File: src/rtl/hazard_stall_ctrl_pkg.sv
// Shared definitions for the DLX decode-stage sequencing controller and the
// decoder that feeds it.
package hazard_stall_ctrl_pkg;

  localparam int REG_W = 5;
  typedef logic [0:REG_W-1] reg_id_t;

  // Encoding loaded into a pipeline register to make it a bubble.
  localparam logic [0:31] NOP_INSN = 32'h5400_0000;

  // Writeback data source selected by the decoder; DIN_MEM marks a load.
  typedef enum logic [1:0] {
    DIN_ALU = 2'b00,
    DIN_PC  = 2'b01,
    DIN_FPU = 2'b10,
    DIN_MEM = 2'b11
  } din_src_e;

  typedef enum logic [1:0] {
    JMP_NONE   = 2'b00,
    JMP_BEQZ   = 2'b01,
    JMP_BNEZ   = 2'b10,
    JMP_UNCOND = 2'b11
  } jump_type_e;

  typedef enum logic [3:0] {
    ALU_ADD = 4'h0,
    ALU_SUB = 4'h1,
    ALU_AND = 4'h2,
    ALU_OR  = 4'h3,
    ALU_XOR = 4'h4,
    ALU_SLL = 4'h5,
    ALU_SRL = 4'h6,
    ALU_SRA = 4'h7,
    ALU_SLT = 4'h8,
    ALU_SEQ = 4'h9
  } alu_op_e;

  localparam int FPU_LAT_DEF = 5;
  localparam int CNT_W_DEF   = 4;

  // What the controller remembers about the instruction now in EX.
  typedef struct packed {
    logic    valid;
    reg_id_t dest;
    logic    fp;
    logic    regwe;
    logic    load;
  } ex_slot_t;

endpackage

File: src/rtl/hazard_stall_ctrl_if.sv
// Decode-stage register-use fields in, pipeline sequencing controls out.
interface hazard_stall_ctrl_if;
  import hazard_stall_ctrl_pkg::*;

  logic    id_valid;
  reg_id_t id_rs1;
  logic    id_rs1_fp;
  logic    id_rs1_used;
  reg_id_t id_rs2;
  logic    id_rs2_fp;
  logic    id_rs2_used;
  reg_id_t id_dest;
  logic    id_dest_fp;
  logic    id_regwe;
  logic    id_load;
  logic    id_long;
  logic    ex_branch_taken;

  logic    stall;
  logic    bubble_ex;
  logic    flush_id;
  logic    fpu_busy;
  logic    fpu_done;

  // Decoder / pipeline side.
  modport master (
    output id_valid, id_rs1, id_rs1_fp, id_rs1_used, id_rs2, id_rs2_fp,
           id_rs2_used, id_dest, id_dest_fp, id_regwe, id_load, id_long,
           ex_branch_taken,
    input  stall, bubble_ex, flush_id, fpu_busy, fpu_done
  );

  // Controller side.
  modport slave (
    input  id_valid, id_rs1, id_rs1_fp, id_rs1_used, id_rs2, id_rs2_fp,
           id_rs2_used, id_dest, id_dest_fp, id_regwe, id_load, id_long,
           ex_branch_taken,
    output stall, bubble_ex, flush_id, fpu_busy, fpu_done
  );

endinterface

File: src/rtl/hazard_stall_ctrl_reg_match.sv
// Register-identity comparator: same number and same file (GPR/FPR).
// GPR R0 is hardwired to zero and never carries a dependency; F0 does.
module hazard_stall_ctrl_reg_match
  import hazard_stall_ctrl_pkg::*;
(
  input  reg_id_t r,
  input  logic    fp,
  input  reg_id_t d,
  input  logic    dfp,
  output logic    match
);

  assign match = (r == d) && (fp == dfp) && !(!fp && (r == '0));

endmodule

File: src/rtl/hazard_stall_ctrl.sv
// Load-use, long-FPU RAW/WAW and FPU structural hazard detection for the
// 5-stage DLX pipeline, plus branch flush. MEM/WB forwarding lives in the
// datapath, so only the cases forwarding cannot cover are stalled here.
module hazard_stall_ctrl
  import hazard_stall_ctrl_pkg::*;
#(
  parameter int FPU_LAT = FPU_LAT_DEF,
  parameter int CNT_W   = CNT_W_DEF
) (
  input  logic               clk,
  input  logic               reset,
  hazard_stall_ctrl_if.slave bus
);

  ex_slot_t         ex_q;
  logic [CNT_W-1:0] lo_cnt;
  reg_id_t          lo_dest;
  logic             lo_fp;

  logic rs1_ex, rs2_ex, rs1_lo, rs2_lo, dest_lo;
  // Single-cycle writes retire in order, so ID-vs-EX destination overlap is
  // never a hazard; the comparison is kept only for the symmetric layout.
  logic dest_ex_unused;

  logic load_use, lo_active, long_hz, hz, issue;

  hazard_stall_ctrl_reg_match u_rs1_ex (.r(bus.id_rs1), .fp(bus.id_rs1_fp),
    .d(ex_q.dest), .dfp(ex_q.fp), .match(rs1_ex));
  hazard_stall_ctrl_reg_match u_rs2_ex (.r(bus.id_rs2), .fp(bus.id_rs2_fp),
    .d(ex_q.dest), .dfp(ex_q.fp), .match(rs2_ex));
  hazard_stall_ctrl_reg_match u_dest_ex (.r(bus.id_dest), .fp(bus.id_dest_fp),
    .d(ex_q.dest), .dfp(ex_q.fp), .match(dest_ex_unused));
  hazard_stall_ctrl_reg_match u_rs1_lo (.r(bus.id_rs1), .fp(bus.id_rs1_fp),
    .d(lo_dest), .dfp(lo_fp), .match(rs1_lo));
  hazard_stall_ctrl_reg_match u_rs2_lo (.r(bus.id_rs2), .fp(bus.id_rs2_fp),
    .d(lo_dest), .dfp(lo_fp), .match(rs2_lo));
  hazard_stall_ctrl_reg_match u_dest_lo (.r(bus.id_dest), .fp(bus.id_dest_fp),
    .d(lo_dest), .dfp(lo_fp), .match(dest_lo));

  // Hazard detection and the stall / bubble / flush controls.
  always_comb begin
    // NOTE: every always_comb output gets a default first so no path can infer a latch.
    load_use      = 1'b0;
    long_hz       = 1'b0;
    lo_active     = (lo_cnt != '0);
    hz            = 1'b0;
    issue         = 1'b0;
    bus.stall     = 1'b0;
    bus.bubble_ex = 1'b0;
    bus.flush_id  = 1'b0;

    load_use = ex_q.valid && ex_q.load && ex_q.regwe &&
               ((bus.id_rs1_used && rs1_ex) || (bus.id_rs2_used && rs2_ex));
    long_hz  = lo_active &&
               (bus.id_long ||
                (bus.id_rs1_used && rs1_lo) || (bus.id_rs2_used && rs2_lo) ||
                (bus.id_regwe && dest_lo));
    hz       = bus.id_valid && (load_use || long_hz);

    // A taken branch kills ID, so it overrides any hazard stall.
    bus.stall     = hz && !bus.ex_branch_taken;
    bus.flush_id  = bus.ex_branch_taken;
    bus.bubble_ex = hz || bus.ex_branch_taken;
    issue         = bus.id_valid && !bus.stall && !bus.ex_branch_taken;
  end

  // EX tracker and long-op occupancy counter.
  always_ff @(posedge clk or posedge reset) begin
    // NOTE: asynchronous reset clears the counter, so an in-flight long op is dropped with no fpu_done.
    if (reset) begin
      ex_q         <= '0;
      lo_cnt       <= '0;
      lo_dest      <= '0;
      lo_fp        <= 1'b0;
      bus.fpu_busy <= 1'b0;
      bus.fpu_done <= 1'b0;
    end else begin
      // NOTE: non-blocking assignments so every register samples pre-edge values.
      ex_q.valid   <= issue;
      bus.fpu_done <= 1'b0;
      if (issue) begin
        ex_q.dest  <= bus.id_dest;
        ex_q.fp    <= bus.id_dest_fp;
        ex_q.regwe <= bus.id_regwe;
        ex_q.load  <= bus.id_load;
      end

      if (issue && bus.id_long) begin
        lo_cnt       <= CNT_W'(FPU_LAT - 1);
        lo_dest      <= bus.id_dest;
        lo_fp        <= bus.id_dest_fp;
        bus.fpu_busy <= 1'b1;
      end else if (lo_cnt != '0) begin
        lo_cnt <= lo_cnt - CNT_W'(1);
        if (lo_cnt == CNT_W'(1)) begin
          bus.fpu_busy <= 1'b0;
          bus.fpu_done <= 1'b1;
        end
      end
    end
  end

endmodule

File: src/flat_wrapper.sv
// flat-port wrapper written by rule: the top's interface ports become plain ports
module hazard_stall_ctrl_flat import hazard_stall_ctrl_pkg::*;
#(
  parameter int FPU_LAT = FPU_LAT_DEF,
  parameter int CNT_W   = CNT_W_DEF
)
  (clk, reset, bus_id_valid, bus_id_rs1, bus_id_rs1_fp, bus_id_rs1_used, bus_id_rs2, bus_id_rs2_fp, bus_id_rs2_used, bus_id_dest, bus_id_dest_fp, bus_id_regwe, bus_id_load, bus_id_long, bus_ex_branch_taken, bus_stall, bus_bubble_ex, bus_flush_id, bus_fpu_busy, bus_fpu_done);
  hazard_stall_ctrl_if bus_i ();
  input  logic clk;
  input  logic reset;
  input wire logic [$bits(bus_i.id_valid)-1:0] bus_id_valid;
  input wire logic [$bits(bus_i.id_rs1)-1:0] bus_id_rs1;
  input wire logic [$bits(bus_i.id_rs1_fp)-1:0] bus_id_rs1_fp;
  input wire logic [$bits(bus_i.id_rs1_used)-1:0] bus_id_rs1_used;
  input wire logic [$bits(bus_i.id_rs2)-1:0] bus_id_rs2;
  input wire logic [$bits(bus_i.id_rs2_fp)-1:0] bus_id_rs2_fp;
  input wire logic [$bits(bus_i.id_rs2_used)-1:0] bus_id_rs2_used;
  input wire logic [$bits(bus_i.id_dest)-1:0] bus_id_dest;
  input wire logic [$bits(bus_i.id_dest_fp)-1:0] bus_id_dest_fp;
  input wire logic [$bits(bus_i.id_regwe)-1:0] bus_id_regwe;
  input wire logic [$bits(bus_i.id_load)-1:0] bus_id_load;
  input wire logic [$bits(bus_i.id_long)-1:0] bus_id_long;
  input wire logic [$bits(bus_i.ex_branch_taken)-1:0] bus_ex_branch_taken;
  output wire logic [$bits(bus_i.stall)-1:0] bus_stall;
  output wire logic [$bits(bus_i.bubble_ex)-1:0] bus_bubble_ex;
  output wire logic [$bits(bus_i.flush_id)-1:0] bus_flush_id;
  output wire logic [$bits(bus_i.fpu_busy)-1:0] bus_fpu_busy;
  output wire logic [$bits(bus_i.fpu_done)-1:0] bus_fpu_done;
  assign bus_i.id_valid = bus_id_valid;
  assign bus_i.id_rs1 = bus_id_rs1;
  assign bus_i.id_rs1_fp = bus_id_rs1_fp;
  assign bus_i.id_rs1_used = bus_id_rs1_used;
  assign bus_i.id_rs2 = bus_id_rs2;
  assign bus_i.id_rs2_fp = bus_id_rs2_fp;
  assign bus_i.id_rs2_used = bus_id_rs2_used;
  assign bus_i.id_dest = bus_id_dest;
  assign bus_i.id_dest_fp = bus_id_dest_fp;
  assign bus_i.id_regwe = bus_id_regwe;
  assign bus_i.id_load = bus_id_load;
  assign bus_i.id_long = bus_id_long;
  assign bus_i.ex_branch_taken = bus_ex_branch_taken;
  assign bus_stall = bus_i.stall;
  assign bus_bubble_ex = bus_i.bubble_ex;
  assign bus_flush_id = bus_i.flush_id;
  assign bus_fpu_busy = bus_i.fpu_busy;
  assign bus_fpu_done = bus_i.fpu_done;
  hazard_stall_ctrl #(.FPU_LAT(FPU_LAT), .CNT_W(CNT_W)) u_core (.clk(clk), .reset(reset), .bus(bus_i));
endmodule
File: config.mk
export PLATFORM = asap7
export DESIGN_NAME = hazard_stall_ctrl_flat
export DESIGN_NICKNAME = d
export VERILOG_FILES = /design/src/rtl/hazard_stall_ctrl_pkg.sv /design/src/rtl/hazard_stall_ctrl_if.sv /design/src/rtl/hazard_stall_ctrl_reg_match.sv /design/src/rtl/hazard_stall_ctrl.sv /design/src/flat_wrapper.sv
export SDC_FILE = /design/constraint.sdc
export NUM_CORES = 1
export LEC_CHECK = 0
export BUFFER_PORTS_ARGS = -buffer_cell BUFx3_ASAP7_75t_R
export CAP_MARGIN = 20
export CELL_PAD_IN_SITES_DETAIL_PLACEMENT = 0
export CELL_PAD_IN_SITES_GLOBAL_PLACEMENT = 1
export CORE_ASPECT_RATIO = 1.25
export CORE_MARGIN = 1
export CORE_UTILIZATION = 34
export CORNER = BC
export DETAILED_ROUTE_END_ITERATION = 10
export HOLD_SLACK_MARGIN = 10.0
export MAX_ROUTING_LAYER = M5
export PLACE_DENSITY_LB_ADDON = 0.25
export SLEW_MARGIN = 20
export SYNTH_ARGS = -nofsm -noshare
export SYNTH_HDL_FRONTEND = slang
export SYNTH_SLANG_ARGS = --single-unit
export TNS_END_PERCENT = 5
File: constraint.sdc
# times in ps, capacitances in fF
create_clock -name clk -period 560 [get_ports clk]
set_input_delay 56 -clock clk [delete_from_list [all_inputs] [get_ports clk]]
set_output_delay 56 -clock clk [all_outputs]
set_load 1 [all_outputs]
==> impl_summary.log, run 1 <==
[metrics] count of final setup violators: 0
[metrics] most used cells in the layout excluding fill and tap cells: 31 x BUFx3, 23 x INVx1, 21 x DFFASRHQNx1, 21 x TIEHIx1, 18 x OA21x2
[metrics] 1st-iter DRT viols: 41
[metrics] Reg2Reg Launch Point: u_core.ex_q[5]$_DFFE_PP0P_
[metrics] timing-limited maximum frequency: 3060 MHz
[metrics] combinational group share of total power: 52.9%
[metrics] share of the clock period used by the worst path after layout: 58.4%
[metrics] Port Buffer Count: 31
[metrics] slowest CP cell: DFFASRHQNx1
[metrics] final max-slew violation count: 0
[metrics] capture point of the worst reg-to-reg path: u_core.ex_q[3]$_DFFE_PP0P_
[metrics] Slowest Stage Delay on Critical Path: 57 ps
[metrics] fin crit period: 327 ps
[metrics] final hold violations: 0
[metrics] clock net sink count: 21
[metrics] power share of the clock group: 8.2%
[metrics] count of non-filler cells in the finished layout: 270
[metrics] Cell Area, Synth: 22.1 sq um
[metrics] Residual DRC: 0
[metrics] remaining antenna violation count: 0
[metrics] worst-case hold slack: 37.2 ps
[metrics] maximum capacitance violations: 0
[metrics] RSZ-0062 raised after global routing: no
[metrics] count of placed standard cells including taps: 266
[metrics] proportion of synthesized chip area in sequential cells: 36.1%
[metrics] DRT Wirelength: 464 microns
[metrics] worst clock skew on the final layout: 4.55 ps
[metrics] die footprint: 101 sq um
[metrics] sw frac: 36.7%
[metrics] largest net degree at the start of global routing: 22
[metrics] Root Buffer Master: BUFx2
[metrics] share of post-route cells with drive strength above 1: 41.7%
[metrics] first-pass GRT wire length: 747 microns
[metrics] class of the most critical setup path: flop to output port
[metrics] area growth from synthesis to layout: 25.0%
[metrics] most frequent cell on the critical path: OR4x1
[metrics] Power, Total: 317 uW
[metrics] most common library cell in the layout ignoring fill and taps: BUFx3
[metrics] Crit. Startpoint: u_core.ex_q[5]$_DFFE_PP0P_
[metrics] CTS tree: built
[metrics] routed length per instance: 1.72 microns
[metrics] number of core rows: 33
[metrics] P per Cell Area: 11,500 nW/um^2
[metrics] startpoint of the lowest-slack hold path: u_core.lo_cnt[3]$_DFFE_PP0P_
[metrics] hold crit path type: flop to flop
[metrics] Unique masters post-synth: 28
[metrics] per-instance average area after synthesis: 0.145 sq um
[metrics] end point of the most critical hold path: u_core.lo_cnt[3]$_DFFE_PP0P_
[metrics] via count of the routed design: 1,539
[metrics] slew of the pin with the lowest slew margin: 134 ps
[metrics] Rel. slew slack: 58.1%
[metrics] effective utilization at floorplan: 34.8%
[metrics] Initial DRT Pass Iterations: 3
[metrics] PostCTS Resize Cnt: 0
[metrics] later-pin clock latency in the skew report: 36 ps
[metrics] share of total power in sequential cells: 38.9%
[metrics] cell internal pwr: 201 uW
[metrics] cell depth of the worst hold path: 1
[metrics] Synth area leader: DFFASRHQNx1
[metrics] die width: 9.21 microns
[metrics] number of diodes: 0
[metrics] boundary pin count: 32
[metrics] instance count of the mapped netlist: 152
[metrics] number of synthesized register bits: 21
[metrics] chip height: 11.0 microns
[metrics] combined global-route utilization of all metal layers: 7.61%
[metrics] global route total overflow: 0
[metrics] detailed-route vias per instance: 5.70
[metrics] worst-path maximum fanout: 17
[metrics] maximum resistive drop on vdd: 1.84 mV
[metrics] CTS buffer count: 3
[metrics] TNS Setup: 0 ps
[metrics] length in cells of the worst reg-to-reg path: 6
[metrics] core area: 63.5 sq um
[metrics] Worst Setup Start Kind: flop
[metrics] Clock H-tree levels: 1
[metrics] switching power: 116 uW
[metrics] yosys warns: 1
[metrics] cell leakage power: 14.9 nW
[metrics] result of the run: finished, final reports clean
[metrics] number of hold buffers added after CTS: 0
[metrics] Longest Clk Path Bufs: 2
[metrics] sum of net half-perimeters after detailed placement: 389 microns
[metrics] routability congestion estimate: 0.618
[metrics] dominant cells by area after synthesis: DFFASRHQNx1 36%, XOR2x2 8.7%, OA21x2 8.3%, OR4x1 6.9%, XNOR2x1 6.3%
[metrics] Critical Path End Type: output port
[metrics] worst endpoint data arrival time: 271 ps
[metrics] cells traversed along the worst timing path: XNOR2x1, OR4x1, OR4x1, AOI21x1, OR2x2, AO21x1, BUFx3
[metrics] postcts setup bufs: 0
[metrics] Worst R2R Setup Slack: 321 ps
[metrics] number of global-route vias before repair: 1,538
[metrics] CTS clock-pin slew for the worst setup and hold paths: 23 ps
[metrics] CP Data Required Time: 504 ps
[metrics] Final Net Count: 232
[metrics] area share of the largest cell type after synthesis: 36.1%
power groups by stage:
| stage | logic [mW] | clock network, mW | registers (mW) |
|---|---|---|---|
| 3_5_place_dp | 0.167 | 0 | 0.126 |
| 5_1_grt | 0.176 | 0.0285 | 0.126 |
| 4_1_cts | 0.168 | 0.0268 | 0.124 |
| 6_report | 0.168 | 0.0259 | 0.123 |
| 2_1_floorplan | 0.144 | 0 | 0.119 |
| 3_3_place_gp | 0.165 | 0 | 0.125 |
critical path, delay by kind of cell, from the launching register on:
kind,cells,cell delay [ps]
buf+inv,1,12
simple gates,3,87
compound gates,2,57
xor+xnor,1,21
flops,1,57
state kept, by name (all words and copies together) (netlist names):
| name | cells |
|---|---|
| u_core.bus.fpu_busy | 1 |
| u_core.bus.fpu_done | 1 |
| u_core.ex_q | 9 |
| u_core.lo_cnt | 4 |
| u_core.lo_dest | 5 |
| u_core.lo_fp | 1 |
metal layers:
| layer | track usage (%) | wire length [microns] | vias to the layer above |
|---|---|---|---|
| M1 | - | - | 593 |
| M2 | 11.8 | 167 | 839 |
| M3 | 12.9 | 252 | 83 |
| M4 | 1.19 | 23 | 24 |
| M5 | 2.20 | 21 | 0 |
| M6 | - | 0 | 0 |
| M7 | - | 0 | - |
layout make-up:
| cell class | count | area, sq um |
|---|---|---|
| fillers | 328 | 35.9 |
| repair buffers | 31 | 2.71 |
| clock buffers | 4 | 0.292 |
| multi-input cells | 104 | 12.8 |
| inverters | 23 | 1.01 |
| tie cells | 21 | 0.919 |
| flip-flops and latches | 21 | 7.96 |
| well taps | 66 | 1.92 |
kinds of logic after synthesis:
family | after synthesis | share of synthesized area, %
buffers and inverters | 26 | 5.88
DFF | 21 | 36.1
xor gates and xnor gates | 27 | 20.3
and+or+nand+nor | 46 | 21.5
other | 1 | 0.198
AOI/OAI and AO/OA | 31 | 16.1
through the flow:
stage          area [sq um]  util (%)  setup WS [ps]
2_1_floorplan          22.9         -            314
3_3_place_gp           27.3      43.0            263
3_5_place_dp           27.3      43.0            262
4_1_cts                27.6      43.4            232
5_1_grt                27.6      43.4            224
6_report               27.6      43.4            233
Yosys cell counts:
cell and n:
OR5x1 7, INVx1 23, AO21x1 2, TIEHIx1 1, DFFASRHQNx1 21, AOI22x1 1
OA211x2 1, OA31x2 1, XOR2x2 12, AND5x1 1, BUFx2 2, AOI21x1 3
OR4x1 15, XNOR2x2 4, XNOR2x1 8, NAND2x1 2, XOR2x1 3, BUFx6f 1
OA21x2 18, OR3x1 1, OR2x2 5, OAI21x1 4, AND4x1 4, AND2x2 7
AND3x1 2, AO31x2 1, NOR2x1 1, NOR3x2 1
how the worst max path moves through the flow:
stage	to	slack, ps
global placement	bus_stall	263
detailed placement	bus_bubble_ex	262
CTS	bus_bubble_ex	232
finish	bus_bubble_ex	233
global route	bus_bubble_ex	224
floorplan	bus_stall	314
Note: power is estimated with default switching activity, not from simulation.
==> run 2, diff against run 1 <==
--- a/config.mk
+++ b/config.mk
@@ -5,6 +5,7 @@
 export SDC_FILE = /design/constraint.sdc
 export NUM_CORES = 1
 export LEC_CHECK = 0
+export ABC_AREA = 1
 export BUFFER_PORTS_ARGS = -buffer_cell BUFx3_ASAP7_75t_R
 export CAP_MARGIN = 20
 export CELL_PAD_IN_SITES_DETAIL_PLACEMENT = 0
==> constraint.sdc (replaced) <==
# times in ps, capacitances in fF
create_clock -name clk -period 325 [get_ports clk]
set_input_delay 32.5 -clock clk [delete_from_list [all_inputs] [get_ports clk]]
set_output_delay 32.5 -clock clk [all_outputs]
set_load 1 [all_outputs]
==> run 2 against run 1 <==
Synthesized area rose by 35%; first-iteration DRC count fell by 80%; sequential power rose by 66%; clock skew fell by 1.9 ps; critical path type unchanged; largest cell class unchanged; highest routed layer unchanged.
==> impl_summary.log, run 2 <==
[metrics] most used cells in the layout excluding fill and tap cells: 32 x BUFx3, 26 x INVx1, 26 x NOR2x1, 26 x NAND2x1, 23 x OAI21x1
[metrics] Initial DRT Pass Iterations: 2 (-1)
[metrics] Clock H-tree levels: 1 (unchanged)
[metrics] instance count of the mapped netlist: 216 (+42%)
[metrics] Worst Setup Start Kind: flop
[metrics] Root Buffer Master: BUFx2
[metrics] effective utilization at floorplan: 34.8% (+0.051 points)
[metrics] proportion of synthesized chip area in sequential cells: 26.8% (-9.3 points)
[metrics] switching power: 255 uW (+120%)
[metrics] global route total overflow: 0 (unchanged)
[metrics] RSZ-0062 raised after global routing: no
[metrics] die width: 10.4 microns (+13%)
[metrics] sum of net half-perimeters after detailed placement: 477 microns (+23%)
[metrics] final hold violations: 0 (unchanged)
[metrics] maximum resistive drop on vdd: 2.33 mV (+26%)
[metrics] share of post-route cells with drive strength above 1: 33.7% (-8.0 points)
[metrics] number of diodes: 0 (unchanged)
[metrics] maximum capacitance violations: 0 (unchanged)
[metrics] class of the most critical setup path: flop to output port
[metrics] CP Data Required Time: 293 ps (-212 ps)
[metrics] via count of the routed design: 1,840 (+20%)
[metrics] P per Cell Area: 16,800 nW/um^2 (+46%)
[metrics] Port Buffer Count: 31 (unchanged)
[metrics] combinational family with the most area after synthesis: simple AND/OR/NAND/NOR gates
[metrics] combinational group share of total power: 53.8% (+0.9 points)
[metrics] number of synthesized register bits: 21 (unchanged)
[metrics] share of total power in sequential cells: 34.9% (-4.0 points)
[metrics] per-instance average area after synthesis: 0.137 sq um (-5.3%)
[metrics] area growth from synthesis to layout: 17.0%
[metrics] flip-flop count of the largest register, all copies and words added: 9 (unchanged)
[metrics] CTS buffer count: 3 (unchanged)
[metrics] worst endpoint data arrival time: 248 ps (-23 ps)
[metrics] Cell Area, Synth: 29.7 sq um (+35%)
[metrics] 1st-iter DRT viols: 8 (-80%)
[metrics] clock net sink count: 21 (unchanged)
[metrics] boundary pin count: 32 (unchanged)
[metrics] commonest cells in the synthesized netlist: 26 x INVx1, 26 x NAND2x1, 26 x NOR2x1
[metrics] CTS clock-pin slew for the worst setup and hold paths: 28 ps (+5 ps)
[metrics] core area: 85.3 sq um (+34%)
[metrics] CTS tree: built
[metrics] number of core rows: 38 (+15%)
[metrics] detailed-route vias per instance: 5.41 (-5.1%)
[metrics] cell internal pwr: 330 uW (+64%)
[metrics] Synth area leader: DFFASRHQNx1
[metrics] die footprint: 129 sq um (+27%)
[metrics] post-synthesis share of cell area spent on and, or, nand and nor gates: 39.2% (+18 points)
[metrics] count of final setup violators: 0 (unchanged)
[metrics] Residual DRC: 0 (unchanged)
[metrics] most common library cell in the layout ignoring fill and taps: BUFx3
[metrics] yosys warns: 1 (unchanged)
[metrics] cell leakage power: 18.6 nW (+24%)
[metrics] routability congestion estimate: 0.582 (-5.8%)
[metrics] Regs by FF count: u_core.ex_q x9, u_core.lo_dest x5, u_core.lo_cnt x4
[metrics] fraction of synthesis flops using an asynchronous set or reset pin: 100% (unchanged)
[metrics] chip height: 12.4 microns (+13%)
[metrics] Rel. slew slack: 56.5% (-1.6 points)
[metrics] routed length per instance: 1.70 microns (-1.1%)
[metrics] area share of the largest cell type after synthesis: 26.8% (-9.3 points)
[metrics] sw frac: 43.6% (+6.9 points)
[metrics] first-pass GRT wire length: 908 microns (+22%)
[metrics] hold crit path type: input pin to flop
[metrics] combined global-route utilization of all metal layers: 7.31% (-0.29 points)
[metrics] final instance area: 34.8 sq um (+26%)
[metrics] largest net degree at the start of global routing: 23 (+4.5%)
[metrics] cell area after placement: 34.2 sq um (+25%)
[metrics] fin crit period: 280 ps
[metrics] slew of the pin with the lowest slew margin: 139 ps (+5.14 ps)
[metrics] number of global-route vias before repair: 1,833 (+19%)
[metrics] later-pin clock latency in the skew report: 36 ps (about the same)
[metrics] TNS Setup: 0 ps (unchanged)
[metrics] worst clock skew on the final layout: 2.66 ps (-1.88 ps)
[metrics] xor/xnor share of the synthesized area: 9.77% (-11 points)
[metrics] arithmetic-cell share of the synthesized area counting full adders, half adders and majority gates: 0% (unchanged)
[metrics] dominant cells by area after synthesis: DFFASRHQNx1 27%, OAI21x1 9.0%, NAND2x1 7.7%, NOR2x1 7.7%, XOR2x2 7.6%
[metrics] timing-limited maximum frequency: 3570 MHz
[metrics] power share of the clock group: 11.3% (+3.1 points)
[metrics] most used flip-flop cell after synthesis: DFFASRHQNx1
[metrics] post-synthesis compound-gate area fraction: 14.2% (-1.8 points)
[metrics] Longest Clk Path Bufs: 2 (unchanged)
[metrics] Critical Path End Type: output port
[metrics] share of the clock period used by the worst path after layout: 86.2%
[metrics] final max-slew violation count: 0 (unchanged)
[metrics] Biggest register: u_core.ex_q
[metrics] Final Net Count: 292 (+26%)
[metrics] worst-path maximum fanout: 6 (-11)
[metrics] remaining antenna violation count: 0 (unchanged)
[metrics] DRT Wirelength: 578 microns (+25%)
[metrics] result of the run: finished, final reports clean
[metrics] Unique masters post-synth: 33 (+18%)
## run 2: changes by cell type after synthesis, moves of 5 or more
cell     previous run  this run
OR5x1               7         0
XNOR2x1             8         1
OA21x2             18         2
NOR2x2              0         5
NAND3x1             0        13
NOR2x1              1        26
NAND2x2             0        10
OAI21x1             4        23
OR4x1              15         0
NAND2x1             2        26
## run 2: path summary, 6_finish.rpt
kind / from / to / slack, ps / depth (start not counted)
worst min-delay path: bus_id_dest[4] / u_core.ex_q[7]$_DFFE_PP0P_ / 11 / 3
worst max register to register: u_core.lo_dest[0]$_DFFE_PP0P_ / u_core.lo_cnt[2]$_DFFE_PP0P_ / 50 / 11
min in group asynchronous: reset / u_core.lo_dest[4]$_DFFE_PP0P_ / 25 / 2
worst max-delay path: u_core.lo_dest[0]$_DFFE_PP0P_ / bus_bubble_ex / 45 / 11
worst min register to register: u_core.ex_q[0]$_DFFE_PP0P_ / u_core.ex_q[0]$_DFFE_PP0P_ / 38 / 1
max in group asynchronous: reset / u_core.ex_q[2]$_DFFE_PP0P_ / 276 / 2
## run 2: power groups by stage
| stage | Sequential [mW] | Combinational (mW) | Clock (mW) |
|---|---|---|---|
| after floorplan | 0.185 | 0.304 | 0 |
| after global placement | 0.208 | 0.314 | 0 |
| after detailed placement | 0.208 | 0.315 | 0 |
| after CTS | 0.205 | 0.317 | 0.0672 |
| after global routing | 0.209 | 0.329 | 0.0698 |
| final | 0.204 | 0.315 | 0.0662 |
## run 2: kinds of logic after synthesis
| kind of cell | after synthesis |
|---|---|
| AOI/OAI and AO/OA | 35 |
| other | 1 |
| buffers and inverters | 41 |
| xor gates and xnor gates | 18 |
| DFF | 21 |
| and+or+nand+nor | 100 |
## run 2: critical path: stages, from the launching register on
cell and delay [ps]:
DFFASRHQNx1 72, AND2x4 28, INVx2 6, NAND2x1 7, NOR2x1 10, NAND3x1 9, NAND2x1 11, OAI21x1 14
NAND2x2 16, NAND2x1 12, NAND2x1 11, BUFx3 14
## run 2: area by class of cell
| cell class | instances | area, sq um |
|---|---|---|
| inverter | 31 | 1.49 |
| clock buffer | 4 | 0.452 |
| sequential | 21 | 7.96 |
| timing repair buffer | 34 | 2.95 |
| fill | 484 | 50.6 |
| multi-input combinational | 153 | 18.8 |
| tie | 21 | 0.919 |
| tap | 76 | 2.22 |
## run 2: per-stage QoR
step	utilization, %	std cells	setup WS (ps)	power (mW)	hold WS, ps
after floorplan	-	236	103	0.489	32.6
final	40.7	340	44.9	0.585	11.4
after detailed placement	40.0	334	56.1	0.524	38.3
after global placement	40.0	334	56.8	0.522	38.3
after global routing	40.7	340	33.0	0.608	10.5
after CTS	40.7	340	43.7	0.589	10.5
## run 2: repair_timing
action,in CTS,in global routing
hold buffers,2,0
setup buffers,0,0
endpoints found under the hold margin,2,0
resized for setup,0,0
## run 2: layer usage
layer  wire length, microns  vias up  track usage (%)  part of all wire (%)
M7                        0        -                -                     0
M6                        0        0                -                     0
M5                       11        0             1.19                   1.9
M4                       26       13            0.993                   4.5
M3                      298       54             12.7                    52
M2                      241     1034             12.0                    42
M1                        -      739                -                     -
==> run 3, diff against run 2 <==
--- a/config.mk
+++ b/config.mk
@@ -8,8 +8,6 @@
 export ABC_AREA = 1
 export BUFFER_PORTS_ARGS = -buffer_cell BUFx3_ASAP7_75t_R
 export CAP_MARGIN = 20
-export CELL_PAD_IN_SITES_DETAIL_PLACEMENT = 0
-export CELL_PAD_IN_SITES_GLOBAL_PLACEMENT = 1
 export CORE_ASPECT_RATIO = 1.25
 export CORE_MARGIN = 1
 export CORE_UTILIZATION = 34
==> run 3 against run 2 <==
Clock skew increased by 1.1 ps; utilization down 0.10 points; die area is the same; critical endpoint unchanged.
==> impl_summary.log, run 3 (synthesis results as in run 2) <==
[metrics] result of the run: finished, final reports clean
[metrics] maximum resistive drop on vdd: 2.82 mV (+21%)
[metrics] worst endpoint data arrival time: 247 ps (about the same)
[metrics] most common library cell in the layout ignoring fill and taps: BUFx3
[metrics] cell leakage power: 18.5 nW (-0.35%)
[metrics] CTS tree: built
[metrics] number of global-route vias before repair: 1,801 (-1.7%)
[metrics] maximum capacitance violations: 0 (unchanged)
[metrics] combined global-route utilization of all metal layers: 6.78% (-0.53 points)
[metrics] Port Buffer Count: 31 (unchanged)
[metrics] P per Cell Area: 16,800 nW/um^2 (-0.16%)
[metrics] flip-flop count of the largest register, all copies and words added: 9 (unchanged)
[metrics] DRT Wirelength: 520 microns (-10%)
[metrics] CP Data Required Time: 293 ps (about the same)
[metrics] Clock H-tree levels: 1 (unchanged)
[metrics] fin crit period: 280 ps (-0.113 ps)
[metrics] Residual DRC: 0 (unchanged)
[metrics] count of final setup violators: 0 (unchanged)
[metrics] CTS clock-pin slew for the worst setup and hold paths: 28 ps (about the same)
[metrics] share of the clock period used by the worst path after layout: 86.1% (about the same)
[metrics] Power, Total: 583 uW (-0.41%)
[metrics] Critical Path End Type: output port
[metrics] PostCTS Resize Cnt: 0 (unchanged)
[metrics] Rel. slew slack: 58.5% (+2.1 points)
[metrics] effective utilization at floorplan: 34.8% (unchanged)
[metrics] remaining antenna violation count: 0 (unchanged)
[metrics] class of the most critical setup path: flop to output port
[metrics] detailed-route vias per instance: 5.27 (-2.6%)
[metrics] TNS Setup: 0 ps (unchanged)
[metrics] 1st-iter DRT viols: 20 (+12)
[metrics] share of post-route cells with drive strength above 1: 33.5% (-0.25 points)
[metrics] core area: 85.3 sq um (unchanged)
[metrics] timing-limited maximum frequency: 3570 MHz (about the same)
[metrics] slew of the pin with the lowest slew margin: 133 ps (-6.58 ps)
[metrics] via count of the routed design: 1,787 (-2.9%)
[metrics] Regs by FF count: u_core.ex_q x9, u_core.lo_dest x5, u_core.lo_cnt x4
[metrics] worst-path maximum fanout: 6 (unchanged)
[metrics] RSZ-0062 raised after global routing: no
[metrics] routed length per instance: 1.53 microns (-9.8%)
[metrics] die width: 10.4 microns (unchanged)
[metrics] final hold violations: 0 (unchanged)
[metrics] Longest Clk Path Bufs: 2 (unchanged)
[metrics] Worst Setup Start Kind: flop
[metrics] final max-slew violation count: 0 (unchanged)
[metrics] worst clock skew on the final layout: 3.73 ps (+1.07 ps)
[metrics] hold crit path type: input pin to flop
[metrics] later-pin clock latency in the skew report: 36 ps (about the same)
[metrics] Final Net Count: 291 (-0.34%)
[metrics] number of diodes: 0 (unchanged)
[metrics] postcts setup bufs: 0 (unchanged)
[metrics] clock net sink count: 21 (unchanged)
[metrics] boundary pin count: 32 (unchanged)
[metrics] Root Buffer Master: BUFx2
[metrics] chip height: 12.4 microns (unchanged)
[metrics] die footprint: 129 sq um (unchanged)
[metrics] global route total overflow: 0 (unchanged)
[metrics] largest net degree at the start of global routing: 23 (unchanged)
[metrics] sum of net half-perimeters after detailed placement: 442 microns (-7.2%)
[metrics] worst-case hold slack: 11.1 ps (-0.258 ps)
[metrics] most used cells in the layout excluding fill and tap cells: 31 x BUFx3, 26 x INVx1, 26 x NOR2x1, 26 x NAND2x1, 23 x OAI21x1
[metrics] Biggest register: u_core.ex_q
[metrics] CTS buffer count: 3 (unchanged)
[metrics] first-pass GRT wire length: 850 microns (-6.4%)
[metrics] area growth from synthesis to layout: 16.7%
[metrics] Initial DRT Pass Iterations: 2 (unchanged)
[metrics] routability congestion estimate: 0.609 (+4.7%)
[metrics] number of core rows: 38 (unchanged)
==> run 3: cell types whose count changed in the layout (fill, tap and decap cells not counted), sizes merged <==
cell,delta
BUF,-1
==> run 3: metal layers <==
layer / vias to the layer above / wire length, microns / global-route usage (%)
M1: 737 / - / -
M6: 0 / 0 / -
M2: 976 / 218 / 11.4
M3: 60 / 262 / 11.2
M7: - / 0 / -
M4: 14 / 21 / 1.02
M5: 0 / 17 / 1.52
==> run 3: path summary, 6_finish.rpt <==
check / slack [ps] / end / start / depth (start not counted)
setup / recovery: 45 / bus_bubble_ex / u_core.lo_dest[0]$_DFFE_PP0P_ / 11
hold / removal: 11 / u_core.ex_q[7]$_DFFE_PP0P_ / bus_id_dest[4] / 3
setup reg to reg: 54 / u_core.lo_cnt[2]$_DFFE_PP0P_ / u_core.lo_dest[0]$_DFFE_PP0P_ / 11
hold reg to reg: 38 / u_core.ex_q[0]$_DFFE_PP0P_ / u_core.ex_q[0]$_DFFE_PP0P_ / 1
max in group asynchronous: 277 / u_core.ex_q[2]$_DFFE_PP0P_ / reset / 2
min in group asynchronous: 21 / u_core.lo_cnt[3]$_DFFE_PP0P_ / reset / 2
==> run 3: worst max-delay path, cell delays in order, from the launching register on <==
cell         delay, ps
DFFASRHQNx1         73
AND2x4              29
INVx2                5
NAND2x1              7
NOR2x1              11
NAND3x1              9
NAND2x1             11
OAI21x1             14
NAND2x2             15
NAND2x1             12
NAND2x1             10
BUFx3               14
==> run 3: report_power, final <==
group | switching (mW) | total, mW | internal, mW
Clock | 0.0312 | 0.0646 | 0.0334
Sequential | 0.0631 | 0.206 | 0.143
Combinational | 0.159 | 0.313 | 0.154
Total | 0.253 | 0.583 | 0.330
==> run 3: repair_timing <==
| action | CTS | global route |
|---|---|---|
| hold buffers | 2 | 0 |
| hold endpoints to repair | 2 | 0 |
| setup endpoints to repair | 0 | 0 |
==> run 3: final cells by class <==
cell class | count | area [sq um]
Timing Repair Buffer | 33 | 2.86
Tie cell | 21 | 0.919
Clock buffer | 4 | 0.452
Tap cell | 76 | 2.22
Sequential cell | 21 | 7.96
Fill cell | 459 | 50.7
Multi-Input combinational cell | 153 | 18.8
Inverter | 31 | 1.49
==> run 3: per-stage QoR <==
stage / std cells / setup WS (ps) / area, sq um / util (%)
floorplan: 236 / 103 / 30.6 / -
global placement: 333 / 56.9 / 34.1 / 39.9
detailed placement: 333 / 55.4 / 34.1 / 39.9
CTS: 339 / 44.6 / 34.7 / 40.6
global route: 339 / 34.1 / 34.7 / 40.6
finish: 339 / 45.0 / 34.7 / 40.6
